--- config.mk ---
export PLATFORM = asap7
export DESIGN_NAME = rf_exec_ctrl
export DESIGN_NICKNAME = d
export VERILOG_FILES = /design/src/rtl/rf_exec_ctrl.sv
export SDC_FILE = /design/constraint.sdc
export NUM_CORES = 1
export LEC_CHECK = 0
export BUFFER_PORTS_ARGS = -buffer_cell BUFx2_ASAP7_75t_R
export CORE_MARGIN = 1.2
export CORE_UTILIZATION = 40
export CORNER = TC
export DETAILED_ROUTE_END_ITERATION = 8
export SLEW_MARGIN = 20
export SYNTH_ARGS = -nofsm -noshare
export SYNTH_HDL_FRONTEND = slang
export SYNTH_SLANG_ARGS = --single-unit
--- constraint.sdc ---
# times in ps, capacitances in fF
create_clock -name clk -period 350 [get_ports clk]
set_input_delay 70 -clock clk [delete_from_list [all_inputs] [get_ports clk]]
set_output_delay 70 -clock clk [all_outputs]
set_load 5 [all_outputs]
--- src/rtl/rf_exec_ctrl.sv ---
// rf_exec_ctrl: 4-state sequencer (IDLE/READ/EXEC/WB) that runs one
// 16-bit instruction at a time against an external 8x8 register file.
//
// Ports:
//   clk, rst            - clock, synchronous active-high reset
//   instr_valid, instr  - instruction offer (op/dst/src_a/src_b/imm)
//   instr_ready         - accept possible this cycle (IDLE, not in reset)
//   rf_ra, rf_rb        - read addresses, driven only in READ
//   rf_rd_a, rf_rd_b    - combinational read data
//   rf_we, rf_wa, rf_wd - write port, active only in WB of ops 1-8
//   done                - one-cycle retire pulse
//   zero, carry         - flags of the last written result
//   err                 - sticky illegal-opcode flag
//   busy                - instruction in flight
module rf_exec_ctrl (
    input  logic        clk,
    input  logic        rst,
    input  logic        instr_valid,
    input  logic [15:0] instr,
    output logic        instr_ready,
    output logic [2:0]  rf_ra,
    output logic [2:0]  rf_rb,
    input  logic [7:0]  rf_rd_a,
    input  logic [7:0]  rf_rd_b,
    output logic        rf_we,
    output logic [2:0]  rf_wa,
    output logic [7:0]  rf_wd,
    output logic        done,
    output logic        zero,
    output logic        carry,
    output logic        err,
    output logic        busy
);

    localparam logic [1:0] IDLE = 2'd0;
    localparam logic [1:0] READ = 2'd1;
    localparam logic [1:0] EXEC = 2'd2;
    localparam logic [1:0] WB   = 2'd3;

    localparam logic [3:0] OP_NOP = 4'd0;
    localparam logic [3:0] OP_ADD = 4'd1;
    localparam logic [3:0] OP_SUB = 4'd2;
    localparam logic [3:0] OP_AND = 4'd3;
    localparam logic [3:0] OP_OR  = 4'd4;
    localparam logic [3:0] OP_XOR = 4'd5;
    localparam logic [3:0] OP_MOV = 4'd6;
    localparam logic [3:0] OP_LDI = 4'd7;
    localparam logic [3:0] OP_SHL = 4'd8;

    logic [1:0]  state;
    logic [15:0] ir;
    logic [7:0]  op_a;
    logic [7:0]  op_b;
    logic [8:0]  result;
    logic [8:0]  alu;

    logic [3:0] ir_op;
    logic [2:0] ir_dst;
    logic [2:0] ir_sa;
    logic [2:0] ir_sb;
    logic [7:0] ir_imm;
    logic       ir_legal;
    logic       in_legal;

    assign ir_op  = ir[15:12];
    assign ir_dst = ir[11:9];
    assign ir_sa  = ir[8:6];
    assign ir_sb  = ir[5:3];
    assign ir_imm = ir[7:0];

    assign ir_legal = (ir_op != OP_NOP) && (ir_op <= OP_SHL);
    assign in_legal = (instr[15:12] != OP_NOP) &&
                      (instr[15:12] <= OP_SHL);

    // Outputs are gated by rst so an in-flight WB cannot write or
    // retire during the reset cycle.
    assign instr_ready = (state == IDLE) && !rst;
    assign busy        = (state != IDLE) && !rst;
    assign done        = (state == WB) && !rst;
    assign rf_we       = (state == WB) && ir_legal && !rst;

    assign rf_ra = (state == READ) ? ir_sa : 3'd0;
    assign rf_rb = (state == READ) ? ir_sb : 3'd0;
    assign rf_wa = rf_we ? ir_dst : 3'd0;
    assign rf_wd = rf_we ? result[7:0] : 8'd0;

    // Bit 8 of the ALU output is the carry/borrow flag candidate.
    always_comb begin
        alu = 9'd0;
        unique case (ir_op)
            OP_ADD:  alu = {1'b0, op_a} + {1'b0, op_b};
            OP_SUB:  alu = {(op_a < op_b), op_a - op_b};
            OP_AND:  alu = {1'b0, op_a & op_b};
            OP_OR:   alu = {1'b0, op_a | op_b};
            OP_XOR:  alu = {1'b0, op_a ^ op_b};
            OP_MOV:  alu = {1'b0, op_a};
            OP_LDI:  alu = {1'b0, ir_imm};
            OP_SHL:  alu = {op_a[7], op_a[6:0], 1'b0};
            default: alu = 9'd0;
        endcase
    end

    always_ff @(posedge clk) begin
        if (rst) begin
            state  <= IDLE;
            ir     <= 16'd0;
            op_a   <= 8'd0;
            op_b   <= 8'd0;
            result <= 9'd0;
            zero   <= 1'b0;
            carry  <= 1'b0;
            err    <= 1'b0;
        end else begin
            unique case (state)
                IDLE: begin
                    if (instr_valid) begin
                        ir    <= instr;
                        state <= in_legal ? READ : WB;
                    end
                end
                READ: begin
                    op_a  <= rf_rd_a;
                    op_b  <= rf_rd_b;
                    state <= EXEC;
                end
                EXEC: begin
                    result <= alu;
                    state  <= WB;
                end
                WB: begin
                    if (ir_legal) begin
                        zero  <= (result[7:0] == 8'd0);
                        carry <= result[8];
                    end else if (ir_op != OP_NOP) begin
                        err <= 1'b1;
                    end
                    state <= IDLE;
                end
                default: state <= IDLE;
            endcase
        end
    end

endmodule

After elaboration in Yosys (flattened, before gate mapping):

Cells that the tools add are included.

* register bits: 46
* input bits: 35
* output and inout bits: 24
* word-level logic and storage cells: 53

* $add $sub $neg: 2
* magnitude comparators: 3
* equality and inequality tests: 12
* mux-type cells: 8
* bitwise operators: 4
* reductions and logical operators: 16

Operators with widths (count)
* $pmux 9 s8: 1
* $eq 4x3->1 const B: 4
* $add 8x8->9: 1
* $mux 3: 3
* $and 8x8->8: 1
* $eq 4x2->1 const B: 2
* $le 4x4->1 const B: 2
* $logic_not 8->1: 1
* $lt 8x8->1: 1
* $mux 8: 1
* $or 8x8->8: 1
* $pmux 2 s4: 1
* $reduce_bool 4->1: 2
* $sub 8x8->8: 1
* $xor 8x8->8: 1
* $logic_and 1x1->1: 7
* $eq 2x2->1 const B: 2
* $eq 4x1->1 const B: 1
* $eq 4x4->1 const B: 1
* $mux 2: 2
* $reduce_and 2->1: 2
* $reduce_and 3->1: 1
* $eq 2x1->1 const B: 1
* $logic_not 2->1: 1
* other kinds (4): 4

Logic depth before layout (Yosys ltp):

Gate-level depths: netlist (run 1).

* word-level depth: 5
* gate-level depth with buffers: 11
* mapped depth without buffers: 11

Worst setup path before layout (run 1):

Ideal clock, no wire load.

* path kind: flip-flop to flip-flop
* start point: register op_a[0]
* end point: register result[7]
* setup time: 20.3 ps
* arrival: 340.3 ps
* required time: 329.7 ps
* slack: -10.7 ps
* cell stages (with the launch flop): 12
* path buffers: 0
* clock period less this slack: 360.7 ps
* cell sequence: DFFHQNx1 > OR2x2 > INVx1 > FAx1 > INVx1 > FAx1 > MAJx2 > OA221x2 > OR2x2 > XNOR2x2 > OA211x2 > AOI221x1

* cells in the longest elaborated chain, start to end: 2
* elaborated cells on any way between the ends: 3
* classes of those cells: 2 x add/sub; 1 x mux

RTL lines
* start, declared: RTL line 52 `logic [7:0] op_a;`
* start signal, assigned: RTL line 122 `op_a <= rf_rd_a;`
* $sub 8x8->8 or $add 8x8->9 (tied branches): RTL line 92, 91
* $pmux 9 s8 *: RTL line 90 `unique case (ir_op)`
* end signal, assigned: RTL line 127 `result <= alu;`
* end, declared: RTL line 54 `logic [8:0] result;`

Mark *: on every way between the ends. The rest lies on a longest branch, timed or not.
A chain may end at the register's enable or synchronous reset.

Final worst setup path (run 1):

* start point: register ir[14]
* end point: output port rf_wa[0]

* cells in the longest elaborated chain, start to end: 5
* elaborated cells on any way between the ends: 6
* classes of those cells: 1 x order compare; 1 x mux; 4 x reduce/logical

RTL lines
* start, declared: RTL line 51 `logic [15:0] ir;`
* start signal, assigned: RTL line 117 `ir <= instr;`
* $le 4x4->1 or $reduce_bool 4->1 (tied branches): RTL line 71 `assign ir_legal = (ir_op != OP_NOP) && (ir_op <= OP_SHL);`
* $logic_and 1x1->1 *: RTL line 71
* $logic_and 1x1->1 * (2 in series): RTL line 80 `assign rf_we = (state == WB) && ir_legal && !rst;`
* $mux 3 *: RTL line 84 `assign rf_wa = rf_we ? ir_dst : 3'd0;`
* end, declared: RTL line 26 `output logic [2:0] rf_wa,`

Marks and branches as above.

==> impl_metrics.toml, run 1 <==
[sta]
setup_viol = 0
finalHoldViolCount = 0
hold_ws_ps = 38.2
slew_headroom_pct = 57.7
fin_crit_sh_pct = 98.7
tightest_slew_ps = 135
post-route-worst-setup-slack_ps = 4.59
rsz0062_at_grt = "yes"
period_minus_slack_ps = 345
finalMaxSlewViolations = 0
skew_ps = 3.85
max_freq_ghz = 2.90

[synth]
syn-cell-area_sq_um = 46.7
ys_seq_elements = 46
syn-instance-count = 372
synthArstFlopShare_pct = 0
syn_area_per_cell_sq_um = 0.125
synth_cell_types = 40
yosysWarnings = 1
synth_nets = 410
synth_ff_type = "DFFHQNx1"
ys_seq_area_share_pct = 28.7

[final_layout]
syn_to_final_growth_pct = 17.4
finalNonFillerCells = 512
fill_cells = 599
layout_commonest_cell = "OA211x2"
mostFrequentLayoutCells = "47 x OA211x2, 46 x DFFHQNx1, 46 x BUFx2"
n_antenna_cell = 0
final_area_sq_um = 54.8
drive_gt1_share_pct = 51.4
fin_nets = 471

[setup_path]
worstSetupPathType = "register to output port"
ff2ff_path_depth = 11
r2r_end = "result[7]"
arrival_ps = 275
cp-end-kind = "output port"
crit_required_ps = 280
critPathMaxFanout = 6
startpoint_type = "register"
ff2ff_setup_slack_ps = 10
r2r_start = "op_b[0]"

[worst_hold_path]
hold_start = "rf_rd_a[1]"
min_path_type = "input pin to register"
worstHoldPathCells = 2
min_to = "op_a[1]"

[grt]
grt_overflow_total = 0
grt_max_degree = 36
grtUsageTotal_pct = 7.14
grt_pass1_vias = 3359
grt_pass1_wl_mm = 1.66

[cts]
root_buffer = "BUFx4"
cts_made_buffers = 5
tritoncts = "built"
holdBufCountCts = 0
htree_levels = 2
cts_sinks = 46
clk_latency_ps = 59
clockBufferDepth = 2
cts.reportedPaths.clkPinSlew_ps = 29

[floorplan]
coreArea_sq_um = 113
start_util_pct = 41.3
dieArea_sq_um = 174
rows = 39
io_pins = 59
fp.dieW_microns = 13.2
die_h_microns = 13.2

[placed_design]
dp_hpwl_microns = 810
io_buffers = 58
gp_congestion = 0.586
place_area_sq_um = 52.9
dp_worst_setup_slack_ps = 10.8
placed_cells = 501

[detailed_routing]
vias = 3597
antenna_left = 0
dr.first_iter.drc_count = 94
route.detailed.drc = 0
viasPerCell = 7.03
m2Wirelength_microns = 442
wire_per_inst_microns = 2.03
dr.pass1.iters = 4
wl_m3_microns = 482
routed_wl_mm = 1.04
dr_wl_m4_microns = 80

[power_and_ir_drop]
leakage_nw = 49.9
pwr_density_cell_nw_per_um2 = 9090
peakVddDrop_mv = 4.03
p_total_uw = 498

[flow_run]
maxCapViolations = 0

[status]
status = "finished, final reports clean"
## synth_stat cells, types with 2 or more instances
master    number  area [sq um]
INVx1         28          1.22
AOI221x1       4         0.816
FAx1           3         0.612
MAJx2          7         0.919
DFFHQNx1      46          13.4
BUFx2         28          2.04
BUFx6f         2         0.292
OA211x2       47          5.48
AOI211x1       3         0.525
OR4x1          3         0.306
NOR2x1        21          1.84
AOI22x1        2         0.292
OAI21x1        4         0.467
OR5x1          2         0.233
XNOR2x2        8          1.28
OR4x2          3         0.350
OR3x1         13          1.14
AO221x1        2         0.292
XOR2x2         5         0.802
AND4x2         2         0.233
AO22x1         7         0.919
AOI21x1        4         0.467
AND4x1         4         0.408
AND3x1         6         0.525
AO21x1        25          2.19
OA22x2         5         0.729
NAND2x1       33          2.89
OA21x2        17          1.74
OA222x2        3         0.525
OA31x2         2         0.437
AND2x2        10         0.875
OAI22x1        2         0.292
OR2x2         14          1.22
## worst max path at each step
| stage | start | endpoint | cells after the start |
|---|---|---|---|
| floorplan | op_a[0] | result[7] | 11 |
| global placement | op_b[0] | result[7] | 11 |
| detailed placement | op_b[0] | result[7] | 11 |
| CTS | ir[14] | rf_wa[0] | 6 |
| global route | ir[14] | rf_wa[0] | 6 |
| finish | ir[14] | rf_wa[0] | 6 |
## kinds of logic after synthesis
group           Yosys count  share of synthesized area [%]
xor+xnor                 13                           4.47
fa+ha+maj                10                           3.28
compound gates          129                           33.2
flops                    46                           28.7
buf+inv                  60                           8.00
simple gates            114                           22.3
## repair_timing
item                                    CTS  global route
pin swaps                                 1             6
cloned                                    1             0
gates resized for setup                  17             0
endpoints found under the setup margin   12            13
setup buffers                             1             1
## cell type report
type | instances | area (sq um) | area share, %
multi-input cells | 267 | 29.8 | 54.4
flip-flops and latches | 46 | 13.4 | 24.5
repair buffers | 83 | 6.59 | 12.0
well taps | 78 | 2.27 | 4.15
inverters | 30 | 1.43 | 2.61
clock buffers | 8 | 1.27 | 2.31
## state kept, by name, indices dropped and copies added (netlist names)
name	count
err	1
op_a	8
ir	16
carry	1
op_b	8
state	2
result	9
zero	1
## critical path, stage by stage, from the launching register on
cell and delay (ps):
DFFHQNx1 57, AND3x2 28, OR2x4 32, AO21x2 30, OR2x6 32, NOR2x1 12, BUFx3 24
## per-layer routing
layer	global-route usage (%)	vias up	part of all wire [%]
M1	-	1454	-
M6	0	0	0
M7	0	-	0
M5	1.98	0	3.3
M4	1.86	36	7.7
M3	13.7	180	46
M2	17.2	1927	43
## power by group
part | switching (mW) | internal [mW] | total [mW]
combinational | 0.0841 | 0.0931 | 0.177
sequential | 0.0193 | 0.177 | 0.196
clock | 0.0530 | 0.0714 | 0.124
total | 0.156 | 0.342 | 0.498
## metrics by stage
step	setup TNS (ps)	utilization, %
2_1_floorplan	-5.83	-
3_3_place_gp	0	46.7
3_5_place_dp	0	46.7
4_1_cts	0	48.4
5_1_grt	-66.0	48.4
6_report	0	48.4
No activity file was read; power rests on OpenSTA's default activity.
==> run 2: changes to the inputs <==
--- a/config.mk
+++ b/config.mk
@@ -10,6 +10,7 @@
 export CORE_UTILIZATION = 40
 export CORNER = TC
 export DETAILED_ROUTE_END_ITERATION = 8
+export RECOVER_POWER = 50
 export SLEW_MARGIN = 20
 export SYNTH_ARGS = -nofsm -noshare
 export SYNTH_HDL_FRONTEND = slang
==> constraint.sdc (replaced) <==
# times in ps, capacitances in fF
create_clock -name clk -period 350 [get_ports clk]
set_input_delay 70 -clock clk [delete_from_list [all_inputs] [get_ports clk]]
set_output_delay 70 -clock clk [all_outputs]
set_load 1 [all_outputs]
==> impl_metrics.toml, run 2 (synthesis results as in run 1) <==
[placed_design]
gp_congestion = 0.574
place_area_sq_um = 52.8
io_buffers = 58
dp_hpwl_microns = 804

[final_layout]
layout_commonest_cell = "BUFx2"
fill_cells = 617
regMostFlops = "ir"
top_regs = "ir (16), result (9)"
drive_gt1_share_pct = 51.8
mostFrequentLayoutCells = "54 x BUFx2, 47 x OA211x2, 46 x DFFHQNx1"
largest_register_ffs = 16
final_area_sq_um = 55.4
post-route-util_pct = 49.0
syn_to_final_growth_pct = 18.7
fin_nets = 473
n_antenna_cell = 0

[grt]
grt_pass1_wl_mm = 1.68
grtUsagem2_pct = 17.6
grt_busiest_layer = "M2"
grt_pass1_vias = 3449
grtUsageTotal_pct = 7.25
grt_util_m3_pct = 13.5
grt_max_degree = 36
grt_overflow_total = 0
grtUsagem4_pct = 1.81

[sta]
setup_viol = 0
max_freq_ghz = 2.92
rsz0062_at_grt = "yes"
finalMaxSlewViolations = 0
tns_ps = 0
slew_headroom_pct = 57.3
tightest_slew_ps = 137
fin_crit_sh_pct = 98.0
skew_ps = 3.78
hold_ws_ps = 36.8
period_minus_slack_ps = 343
finalHoldViolCount = 0

[detailed_routing]
viasPerCell = 6.99
route.detailed.drc = 0
routed_wl_mm = 1.05
antenna_left = 0
dr.pass1.iters = 4
dr.first_iter.drc_count = 81
vias = 3594
wire_per_inst_microns = 2.04

[cts]
htree_levels = 2
cts.reportedPaths.clkPinSlew_ps = 30
holdBufCountCts = 0
tritoncts = "built"
root_buffer = "BUFx4"
cts_made_buffers = 5
clk_latency_ps = 60
cts_sinks = 46
clockBufferDepth = 2

[setup_path]
r2r_end = "result[7]"
startpoint = "op_a[0]"
worstSetupPathType = "register to register"
crit_path_top_delay_cell = "DFFHQNx1"
r2r_start = "op_a[0]"
critPathMaxStageDelay_ps = 57
critPathMaxFanout = 2
ff2ff_setup_slack_ps = 7
cp-end-kind = "register"
ff2ff_path_depth = 11
crit_required_ps = 395
startpoint_type = "register"
arrival_ps = 388
crit_chain = "OR2x2, INVx2, FAx1, INVx1, FAx1, MAJx2, OA221x2, OR2x2, XNOR2x2, OA211x2, AOI221x1"

[worst_hold_path]
worstHoldPathCells = 2
min_to = "op_b[7]"
min_path_type = "input pin to register"
hold_start = "rf_rd_b[7]"

[status]
status = "finished, final reports clean"

[power_and_ir_drop]
leakage_nw = 50.3
peakVddDrop_mv = 3.16
pwr_density_cell_nw_per_um2 = 9300
p_total_uw = 516

[floorplan]
rows = 39
start_util_pct = 41.3
io_pins = 59
fp.dieW_microns = 13.2
coreArea_sq_um = 113
dieArea_sq_um = 174
die_h_microns = 13.2

[flow_run]
maxCapViolations = 0
run 2: changes by cell type in the layout (fill, tap and decap cells not counted), sizes merged:
| cell | change |
|---|---|
| BUF | +1 |
| CKINVDC | +1 |
run 2: timing repair:
action,4_1_cts,5_1_grt
gates resized for setup,5,10
setup buffers,2,3
gates cloned,1,0
endpoints found under the hold margin,0,0
setup endpoints to repair,12,13
pin swaps,2,3
run 2: metrics by stage:
step | worst slack (ps) | cells
2_1_floorplan | -5.83 | 372
3_3_place_gp | 13.7 | 500
3_5_place_dp | 9.97 | 500
4_1_cts | 3.69 | 511
5_1_grt | -3.60 | 514
6_report | 7.12 | 514
run 2: worst max-delay path, delay by kind of cell, from the launching register on:
| kind | cells | cell delay [ps] |
|---|---|---|
| fa+ha+maj | 3 | 82 |
| compound gates | 3 | 81 |
| flops | 1 | 57 |
| simple gates | 2 | 54 |
| buf+inv | 2 | 29 |
| xor+xnor | 1 | 25 |
run 2: layer usage:
layer / part of all wire (%) / routed length, microns / vias to the layer above
M1: - / - / 1458
M2: 42 / 442 / 1899
M3: 46 / 482 / 196
M4: 7.5 / 79 / 41
M5: 4.1 / 43 / 0
M6: 0 / 0 / 0
M7: 0 / 0 / -
run 2: final cells by class:
type,count,area (sq um),area share (%)
multi-input combinational,267,29.9,54.0
sequential,46,13.4,24.2
timing repair buffer,85,6.65,12.0
tap,78,2.27,4.10
inverter,30,1.43,2.58
clock buffer,7,1.39,2.50
clock inverter,1,0.321,0.579
run 2: worst max-delay path by stage:
stage / to / slack, ps / cells after the start
after floorplan: result[7] / -6 / 11
after global placement: result[7] / 14 / 11
after detailed placement: result[7] / 10 / 11
after CTS: rf_wd[0] / 4 / 6
after global routing: rf_wa[2] / -4 / 6
final: result[7] / 7 / 11
run 2: power by group:
group	switching [mW]	internal (mW)
Clock	0.0583	0.0848
Sequential	0.0197	0.177
Combinational	0.0815	0.0943
Total	0.159	0.356
==> run 3: changes to the inputs <==
--- a/config.mk
+++ b/config.mk
@@ -11,7 +11,7 @@
 export CORNER = TC
 export DETAILED_ROUTE_END_ITERATION = 8
 export RECOVER_POWER = 50
-export SLEW_MARGIN = 20
+export SLEW_MARGIN = 15
 export SYNTH_ARGS = -nofsm -noshare
 export SYNTH_HDL_FRONTEND = slang
 export SYNTH_SLANG_ARGS = --single-unit
==> constraint.sdc (replaced) <==
# times in ps, capacitances in fF
create_clock -name clk -period 350 [get_ports clk]
set_input_delay 35 -clock clk [delete_from_list [all_inputs] [get_ports clk]]
set_output_delay 35 -clock clk [all_outputs]
set_load 1 [all_outputs]
==> impl_metrics.toml, run 3 (synthesis results as in run 1) <==
[final_layout]
post-route-util_pct = 47.9
regMostFlops = "ir"
multi_input_comb_area_sq_um = 29.7
syn_to_final_growth_pct = 16.1
layout_commonest_cell = "BUFx2"
largest_register_ffs = 16
final_area_sq_um = 54.2
mostFrequentLayoutCells = "61 x BUFx2, 47 x OA211x2, 45 x DFFHQNx1"
drive_gt1_share_pct = 52.1
n_antenna_cell = 0
regArea_sq_um = 13.4
top_regs = "ir (16), result (9)"
fill_cells = 600
fin_nets = 473
finalNonFillerCells = 514

[sta]
post-route-worst-setup-slack_ps = 9.68
fin_crit_sh_pct = 97.2
slew_headroom_pct = 57.5
max_freq_ghz = 2.94
skew_ps = 4.58
finalHoldViolCount = 0
hold_ws_ps = 3.22
rsz0062_at_grt = "yes"
finalMaxSlewViolations = 0
tns_ps = 0
setup_viol = 0
period_minus_slack_ps = 340
tightest_slew_ps = 136

[detailed_routing]
wire_per_inst_microns = 2.04
antenna_left = 0
route.detailed.drc = 0
dr.pass1.iters = 4
vias = 3671
dr.first_iter.drc_count = 121
routed_wl_mm = 1.05
viasPerCell = 7.14

[floorplan]
die_h_microns = 13.2
dieArea_sq_um = 174
start_util_pct = 41.3
coreArea_sq_um = 113
fp.dieW_microns = 13.2
io_pins = 59
rows = 39

[setup_path]
crit_buf_inv = 2
crit_required_ps = 394
crit_path_top_delay_cell = "DFFHQNx1"
worstSetupPathType = "register to register"
critPathMaxStageDelay_ps = 56
startpoint_type = "register"
ff2ff_setup_slack_ps = 10
crit_chain = "OR2x2, INVx2, FAx1, INVx1, FAx1, MAJx2, OA221x2, OR2x2, XNOR2x2, OA211x2, AOI221x1"
cp_top_family = "adder cells"
critPathMaxFanout = 2
arrival_ps = 384
cp-end-kind = "register"

[power_and_ir_drop]
peakVddDrop_mv = 2.71
p_total_uw = 458
pwr_density_cell_nw_per_um2 = 8450
leakage_nw = 48.2

[flow_run]
maxCapViolations = 0

[cts]
clk_latency_ps = 60
cts_made_buffers = 5
cts_sinks = 46
clockBufferDepth = 2
htree_levels = 2
tritoncts = "built"
cts.reportedPaths.clkPinSlew_ps = 31
root_buffer = "BUFx4"

[grt]
grt_pass1_vias = 3452
grtUsageTotal_pct = 7.21
grt_max_degree = 33
grt_pass1_wl_mm = 1.68
grt_overflow_total = 0

[placed_design]
place_area_sq_um = 52.7
dp_worst_setup_slack_ps = 10.8
io_buffers = 58
gp_congestion = 0.575
placed_cells = 498
dp_hpwl_microns = 816

[worst_hold_path]
min_path_type = "input pin to register"

[status]
status = "finished, final reports clean"
run 3: changes by cell type in the layout (fill, tap and decap cells not counted), sizes merged:
| cell | before | now |
|---|---|---|
| INV | 30 | 33 |
| BUF | 92 | 91 |
| CKINVDC | 1 | 0 |
| OR2 | 16 | 15 |
run 3: timing repair:
| item | in CTS | in global routing |
|---|---|---|
| hold buffers | 0 | 0 |
| pin swaps | 0 | 5 |
| endpoints found under the setup margin | 12 | 13 |
| gates cloned | 0 | 0 |
| gates resized for setup | 4 | 1 |
| setup buffers | 3 | 5 |
run 3: worst paths after layout:
| check | startpoint | endpoint | cells after the start |
|---|---|---|---|
| setup / recovery | op_a[0] | result[7] | 11 |
| hold / removal | instr[9] | ir[9] | 2 |
| setup reg to reg | op_a[0] | result[7] | 11 |
| hold reg to reg | err | err | 1 |
run 3: final cells by class:
type	instances	area share (%)
clock buffer	5	0.942
sequential	46	24.8
multi-input combinational	266	54.7
inverter	30	2.64
tap	78	4.20
clock inverter	3	0.457
timing repair buffer	86	12.2
run 3: where the power goes:
group,internal [mW],switching [mW],total (mW),leakage (nW)
logic,0.0939,0.0807,0.175,37.0
registers,0.177,0.0204,0.198,10.4
clock network,0.0303,0.0554,0.0857,0.878
run 3: per-layer routing:
metal	track usage [%]	vias up	share of wire, %	wire length (microns)
M1	-	1457	-	-
M2	17.3	1986	43	448
M3	13.9	197	46	485
M4	1.77	31	7.2	75
M5	2.05	0	3.5	37
M6	0	0	0	0
M7	0	-	0	0
